==> src/rtl/dcache_pkg.sv <==
// Shared types for the MEM-stage data cache.
// State encoding and address-field helpers.
package dcache_pkg;

    typedef enum logic [1:0] {
        IDLE   = 2'd0,
        REFILL = 2'd1,
        WRITE  = 2'd2
    } state_t;

    // Byte-offset bits below the word field of an address.
    localparam int BYTE_BITS = 2;

    function automatic int tag_width(int aw, int ib, int ob);
        return aw - ib - ob - BYTE_BITS;
    endfunction

endpackage

==> src/rtl/dcache_array.sv <==
// Tag/valid/data storage for the direct-mapped data cache.
// Asynchronous read, synchronous word write and line-valid update.
module dcache_array
    import dcache_pkg::*;
#(
    parameter int TAG_W      = 26,
    parameter int DATA_W     = 32,
    parameter int INDEX_BITS = 4,
    parameter int OFFS_BITS  = 2
) (
    input  logic                  clk,
    input  logic                  rst_n,
    input  logic [INDEX_BITS-1:0] index,
    input  logic [OFFS_BITS-1:0]  rd_word,
    output logic [TAG_W-1:0]      rd_tag,
    output logic                  rd_valid,
    output logic [DATA_W-1:0]     rd_data,
    input  logic                  we,
    input  logic [OFFS_BITS-1:0]  wr_word,
    input  logic [DATA_W-1:0]     wr_data,
    input  logic                  fill,
    input  logic [TAG_W-1:0]      fill_tag,
    input  logic                  inv
);

    localparam int LINES = 1 << INDEX_BITS;
    localparam int WORDS = 1 << OFFS_BITS;

    logic [DATA_W-1:0] data_q [LINES][WORDS];
    logic [TAG_W-1:0]  tag_q  [LINES];
    logic [LINES-1:0]  valid_q;

    assign rd_tag   = tag_q[index];
    assign rd_valid = valid_q[index];
    assign rd_data  = data_q[index][rd_word];

    // Valid bits: cleared by reset, set when a refill completes, cleared on refill entry.
    always_ff @(posedge clk or negedge rst_n) begin
        if (!rst_n) begin
            valid_q <= '0;
        end else if (fill) begin
            valid_q[index] <= 1'b1;
        end else if (inv) begin
            valid_q[index] <= 1'b0;
        end
    end

    // Data words and tags are not reset; validity guards them.
    always_ff @(posedge clk) begin
        if (we) begin
            data_q[index][wr_word] <= wr_data;
        end
        if (fill) begin
            tag_q[index] <= fill_tag;
        end
    end

endmodule

==> src/rtl/mem_stage_dcache.sv <==
// MEM-stage data cache: direct-mapped, write-through, no-write-allocate.
// Refills a line one word per memory handshake and stalls the pipe via hit.
module mem_stage_dcache
    import dcache_pkg::*;
#(
    parameter int ADDR_W     = 32,
    parameter int DATA_W     = 32,
    parameter int INDEX_BITS = 4,
    parameter int OFFS_BITS  = 2
) (
    input  logic              clk,
    input  logic              rst_n,
    input  logic              memRead,
    input  logic              memWrite,
    input  logic [ADDR_W-1:0] addr,
    input  logic [DATA_W-1:0] wdata,
    output logic [DATA_W-1:0] readData,
    output logic              hit,
    output logic              mem_req,
    output logic              mem_we,
    output logic [ADDR_W-1:0] mem_addr,
    output logic [DATA_W-1:0] mem_wdata,
    input  logic [DATA_W-1:0] mem_rdata,
    input  logic              mem_ack
);

    localparam int TAG_W = tag_width(ADDR_W, INDEX_BITS, OFFS_BITS);
    localparam int LO    = OFFS_BITS + BYTE_BITS;

    state_t                state_q, state_n;
    logic [OFFS_BITS-1:0]  cnt_q, cnt_n;
    logic                  done_q, done_n;
    logic                  req_n, we_n;
    logic [ADDR_W-1:0]     addr_n;
    logic [DATA_W-1:0]     wdata_n;

    logic [OFFS_BITS-1:0]  word;
    logic [INDEX_BITS-1:0] index;
    logic [TAG_W-1:0]      tag;
    logic [1:0]            unused_bits;

    logic [TAG_W-1:0]      rd_tag;
    logic                  rd_valid;
    logic                  lookup;
    logic                  arr_we, arr_fill, arr_inv;
    logic [OFFS_BITS-1:0]  arr_word;
    logic [DATA_W-1:0]     arr_data;

    assign word        = addr[LO-1:BYTE_BITS];
    assign index       = addr[LO +: INDEX_BITS];
    assign tag         = addr[ADDR_W-1 -: TAG_W];
    assign unused_bits = addr[1:0];
    assign lookup      = rd_valid && (rd_tag == tag);

    dcache_array #(
        .TAG_W      (TAG_W),
        .DATA_W     (DATA_W),
        .INDEX_BITS (INDEX_BITS),
        .OFFS_BITS  (OFFS_BITS)
    ) u_array (
        .clk      (clk),
        .rst_n    (rst_n),
        .index    (index),
        .rd_word  (word),
        .rd_tag   (rd_tag),
        .rd_valid (rd_valid),
        .rd_data  (readData),
        .we       (arr_we),
        .wr_word  (arr_word),
        .wr_data  (arr_data),
        .fill     (arr_fill),
        .fill_tag (tag),
        .inv      (arr_inv)
    );

    // A held store reports completion once, in the cycle after its ack.
    assign hit = (state_q == IDLE) &&
                 (memWrite ? done_q : (!memRead || lookup));

    // State and memory-port registers.
    always_ff @(posedge clk or negedge rst_n) begin
        if (!rst_n) begin
            state_q   <= IDLE;
            cnt_q     <= '0;
            done_q    <= 1'b0;
            mem_req   <= 1'b0;
            mem_we    <= 1'b0;
            mem_addr  <= '0;
            mem_wdata <= '0;
        end else begin
            state_q   <= state_n;
            cnt_q     <= cnt_n;
            done_q    <= done_n;
            mem_req   <= req_n;
            mem_we    <= we_n;
            mem_addr  <= addr_n;
            mem_wdata <= wdata_n;
        end
    end

    // Next-state, memory-port and array-write decode.
    always_comb begin
        state_n  = state_q;
        cnt_n    = cnt_q;
        done_n   = 1'b0;
        req_n    = mem_req;
        we_n     = mem_we;
        addr_n   = mem_addr;
        wdata_n  = mem_wdata;
        arr_we   = 1'b0;
        arr_fill = 1'b0;
        arr_inv  = 1'b0;
        arr_word = word;
        arr_data = wdata;
        unique case (state_q)
            IDLE: begin
                if (memWrite && !done_q) begin
                    state_n = WRITE;
                    req_n   = 1'b1;
                    we_n    = 1'b1;
                    addr_n  = {addr[ADDR_W-1:BYTE_BITS], {BYTE_BITS{1'b0}}};
                    wdata_n = wdata;
                end else if (memRead && !memWrite && !lookup) begin
                    state_n = REFILL;
                    req_n   = 1'b1;
                    we_n    = 1'b0;
                    addr_n  = {addr[ADDR_W-1:LO], {LO{1'b0}}};
                    cnt_n   = '0;
                    arr_inv = 1'b1;
                end
            end
            REFILL: begin
                if (mem_ack) begin
                    arr_we   = 1'b1;
                    arr_word = cnt_q;
                    arr_data = mem_rdata;
                    cnt_n    = cnt_q + OFFS_BITS'(1);
                    if (cnt_q == '1) begin
                        arr_fill = 1'b1;
                        req_n    = 1'b0;
                        state_n  = IDLE;
                    end else begin
                        addr_n = mem_addr + ADDR_W'(4);
                    end
                end
            end
            WRITE: begin
                if (mem_ack) begin
                    arr_we  = lookup;
                    req_n   = 1'b0;
                    we_n    = 1'b0;
                    done_n  = 1'b1;
                    state_n = IDLE;
                end
            end
            default: begin
                state_n = IDLE;
                req_n   = 1'b0;
            end
        endcase
    end

endmodule

==> config.mk <==
export PLATFORM = asap7
export DESIGN_NAME = mem_stage_dcache
export DESIGN_NICKNAME = d
export VERILOG_FILES = /design/src/rtl/dcache_pkg.sv /design/src/rtl/dcache_array.sv /design/src/rtl/mem_stage_dcache.sv
export SDC_FILE = /design/constraint.sdc
export NUM_CORES = 2
export LEC_CHECK = 0
export BUFFER_PORTS_ARGS = -buffer_cell BUFx4_ASAP7_75t_R
export CAP_MARGIN = 25
export CORE_MARGIN = 0.5
export CORE_UTILIZATION = 48
export CORNER = BC
export CTS_CLUSTER_SIZE = 28
export DETAILED_ROUTE_END_ITERATION = 16
export PLACE_DENSITY = 0.75
export SKIP_CTS_REPAIR_TIMING = 1
export SLEW_MARGIN = 40
export SYNTH_ARGS = -nofsm -noshare
export SYNTH_HDL_FRONTEND = slang
export SYNTH_SLANG_ARGS = --single-unit
==> constraint.sdc <==
# times in ps, capacitances in fF
create_clock -name clk -period 380 [get_ports clk]
set_clock_uncertainty 10 [all_clocks]
set_input_delay 0 -clock clk [delete_from_list [all_inputs] [get_ports clk]]
set_output_delay 0 -clock clk [all_outputs]
set_load 1 [all_outputs]
==> flow_metrics.tcl <==
set metrics [dict create \
    rsz0062_at_grt "yes" \
    die_w_um 62.1 \
    max_stage_delay_ps 54 \
    cts_tree "done" \
    io-pin-count 200 \
    fmax_mhz 2260 \
    ant_nets 0 \
    hp-start "addr[30]" \
    place_ws_ps -43.5 \
    vias 134929 \
    yosysSeqAreaShare 0.414 \
    first_global_vias 111370 \
    cts_buffer_depth 4 \
    drt_first_pass_iters 5 \
    cp_max_fo 69 \
    wl_m4_um 6740 \
    clk_latency_ps 104 \
    path_clk_slew_ps 17 \
    worst_slew_pin_slew_ps 232 \
    place_inst 14900 \
    wire_per_inst_um 3.00 \
    stdcell_count 15917 \
    highest_layer "M7" \
    drtIter0Drc 3403 \
    grt_pass1_wl_um 65400 \
    fin_util 0.537 \
    die_area_um2 3850 \
    drive_gt1_frac 0.367 \
    max-slew-margin-rel 0.276 \
    rows 225 \
    ys_ff_latch 2517 \
    syn2layout_area_growth_pct 11.2 \
    place_hpwl_um 31200 \
    start_util 0.483 \
    synth_area_um2 1790 \
    gp_routability_congestion 0.597 \
    nets 15245 \
    dr_wl_m3_um 24100 \
    r2r-start "u_array.tag_q[14][19]" \
    synth_area_per_cell_um2 0.126 \
    m2_length_um 15700 \
    port_buffers 195 \
    startpoint_type "primary input" \
    p_leak_uw 1.44 \
    diodes 0 \
    grt_max_degree 123 \
    cts_sinks 2517 \
    yosys_warnings 1 \
    die_h_um 62.1 \
    crit_buf_inv 7 \
    cts_buffers 134 \
    fin_crit_ps 443 \
    ys_types 42 \
    cap_violations 0 \
    grt_usage 0.135 \
    finalCritPeriodShare 1.16 \
    cp_data_required_time_ps 370 \
    slew_viol_final 0 \
    cp_slowest_cell "OA211x2" \
    synthCells 14169 \
    cp.arrival_ps 433 \
    setup_viol_count_final 2058 \
    outcome "complete, but fails checks" \
    power_density_nw_per_um2 16100 \
    cp_cell_sequence "BUFx12 > BUFx6f > BUFx6f > BUFx3 > BUFx6f > BUFx12f > OA211x2 > OA21x2 > OR4x1 > OA211x2 > AO21x1 > BUFx4" \
    cp-end-kind "primary output" \
    violations "negative setup slack" \
    n_fill_cell 17463 \
    fp.coreArea_um2 3700 \
    hp-class "in -> reg" \
    path_delay_family "buffers and inverters" \
    synth_async_sr_flop_share 0.0338 \
    drc_errors 0 \
    wl_um 47800 \
    peakVddDrop_mv 6.84 \
    hold_viol 0 \
    crit_type "in -> out" \
    timing.final.ws_setup_ps -62.6 \
    viasPerCell 8.48 \
    cp_common_cell "BUFx6f" \
    gr-total-overflow 0 \
    cts_root_buf "BUFx16f" \
    synth_ff_type "DFFHQNx1" \
    startpoint "addr[5]" \
    h-tree-depth 4 \
]
==> metrics by stage <==
stage                     power [uW]  TNS, ps  cell area [um^2]  hold WS, ps
after CTS                      31400   -35952              1920         -116
after global routing           32500   -45550              1990       -0.329
after floorplan                21000        0              1790        -26.9
final                          32000   -49018              1990         4.00
after detailed placement       22600   -64328              1850         12.4
after global placement         22500   -63006              1840         12.3
==> cells in the final DEF, fill, tap and decap left out, types with 43 or more instances in the layout <==
master / count
OR2x2: 131
OR4x1: 95
AO221x1: 64
AOI21x1: 565
BUFx2: 710
AND3x1: 742
OAI21x1: 142
OR3x1: 298
OA211x2: 1081
DFFHQNx1: 2432
DFFASRHQNx1: 85
NAND2x1: 2423
BUFx24: 128
BUFx16f: 43
BUFx3: 848
NOR2x1: 429
OA21x2: 1737
BUFx4: 205
INVx1: 1162
BUFx6f: 357
TIEHIx1: 85
AND2x2: 97
AO21x1: 1029
==> path summary, 6_finish.rpt <==
kind,to,slack (ps),depth (start not counted)
hold reg to reg,u_array.data_q[5][113],26,1
setup / recovery,readData[9],-63,12
max in group asynchronous,u_array.valid_q[7],235,12
hold / removal,u_array.tag_q[9][22],4,7
min in group asynchronous,mem_wdata[19],10,10
setup reg to reg,u_array.data_q[10][40],-45,13
==> layer usage <==
layer	global-route usage	up-vias
M1	-	49346
M2	0.321	74287
M3	0.288	10497
M4	0.0248	783
M5	0.0218	12
M6	0	4
M7	0	-
==> Yosys cell counts, drive strengths merged, types with 98 or more instances <==
| cell type | instances | area (um^2) |
|---|---|---|
| DFFHQN | 2432 | 709 |
| AND3 | 748 | 65.4 |
| OA21 | 1737 | 177 |
| OA211 | 1081 | 126 |
| NAND2 | 2459 | 215 |
| INV | 1166 | 51.0 |
| AOI21 | 565 | 65.9 |
| OAI21 | 142 | 16.6 |
| OR2 | 131 | 11.5 |
| OR3 | 299 | 26.2 |
| NOR2 | 431 | 37.7 |
| AND2 | 98 | 8.57 |
| BUF | 1419 | 114 |
| AO21 | 1069 | 93.5 |
==> flip-flops by register name, summed over array words and instances, names as in the netlist, 2 cells and up <==
signal	count
mem_wdata	32
mem_addr	30
u_array.valid_q	16
u_array.data_q	2048
state_q	2
u_array.tag_q	384
cnt_q	2
==> logic make-up (layout without fill, tap and decap cells) <==
kind of cell,Yosys count,in the layout,synth area share
DFF,2517,2517,0.414
buffers and inverters,2585,3571,0.0921
AOI/OAI and AO/OA,4748,4748,0.281
other,2,87,0.0000489
xor gates and xnor gates,9,9,0.000807
and+or+nand+nor,4308,4308,0.212
==> report_power, final <==
| part | switching, uW | total (uW) | internal (uW) |
|---|---|---|---|
| registers | 1290 | 14500 | 13200 |
| clock network | 3690 | 9120 | 5430 |
| logic | 3820 | 8360 | 4530 |
| total | 8800 | 32000 | 23200 |
==> tightest hold or removal path, delay by kind of cell <==
| kind | cells | cell delay [ps] |
|---|---|---|
| AO/OA/AOI/OAI | 1 | 24 |
| buffers and inverters | 6 | 102 |
==> cell type report <==
class                   count  area, um^2  share of cell area
clock inverters            24        2.60             0.00130
tie cells                  87        3.81             0.00191
multi-input cells        9065         886               0.445
clock buffers             208        69.5              0.0349
inverters                1166        51.2              0.0257
well taps                 677        19.7             0.00992
flip-flops and latches   2517         741               0.372
repair buffers           2173         216               0.109
No activity file was read; power rests on OpenSTA's default activity.
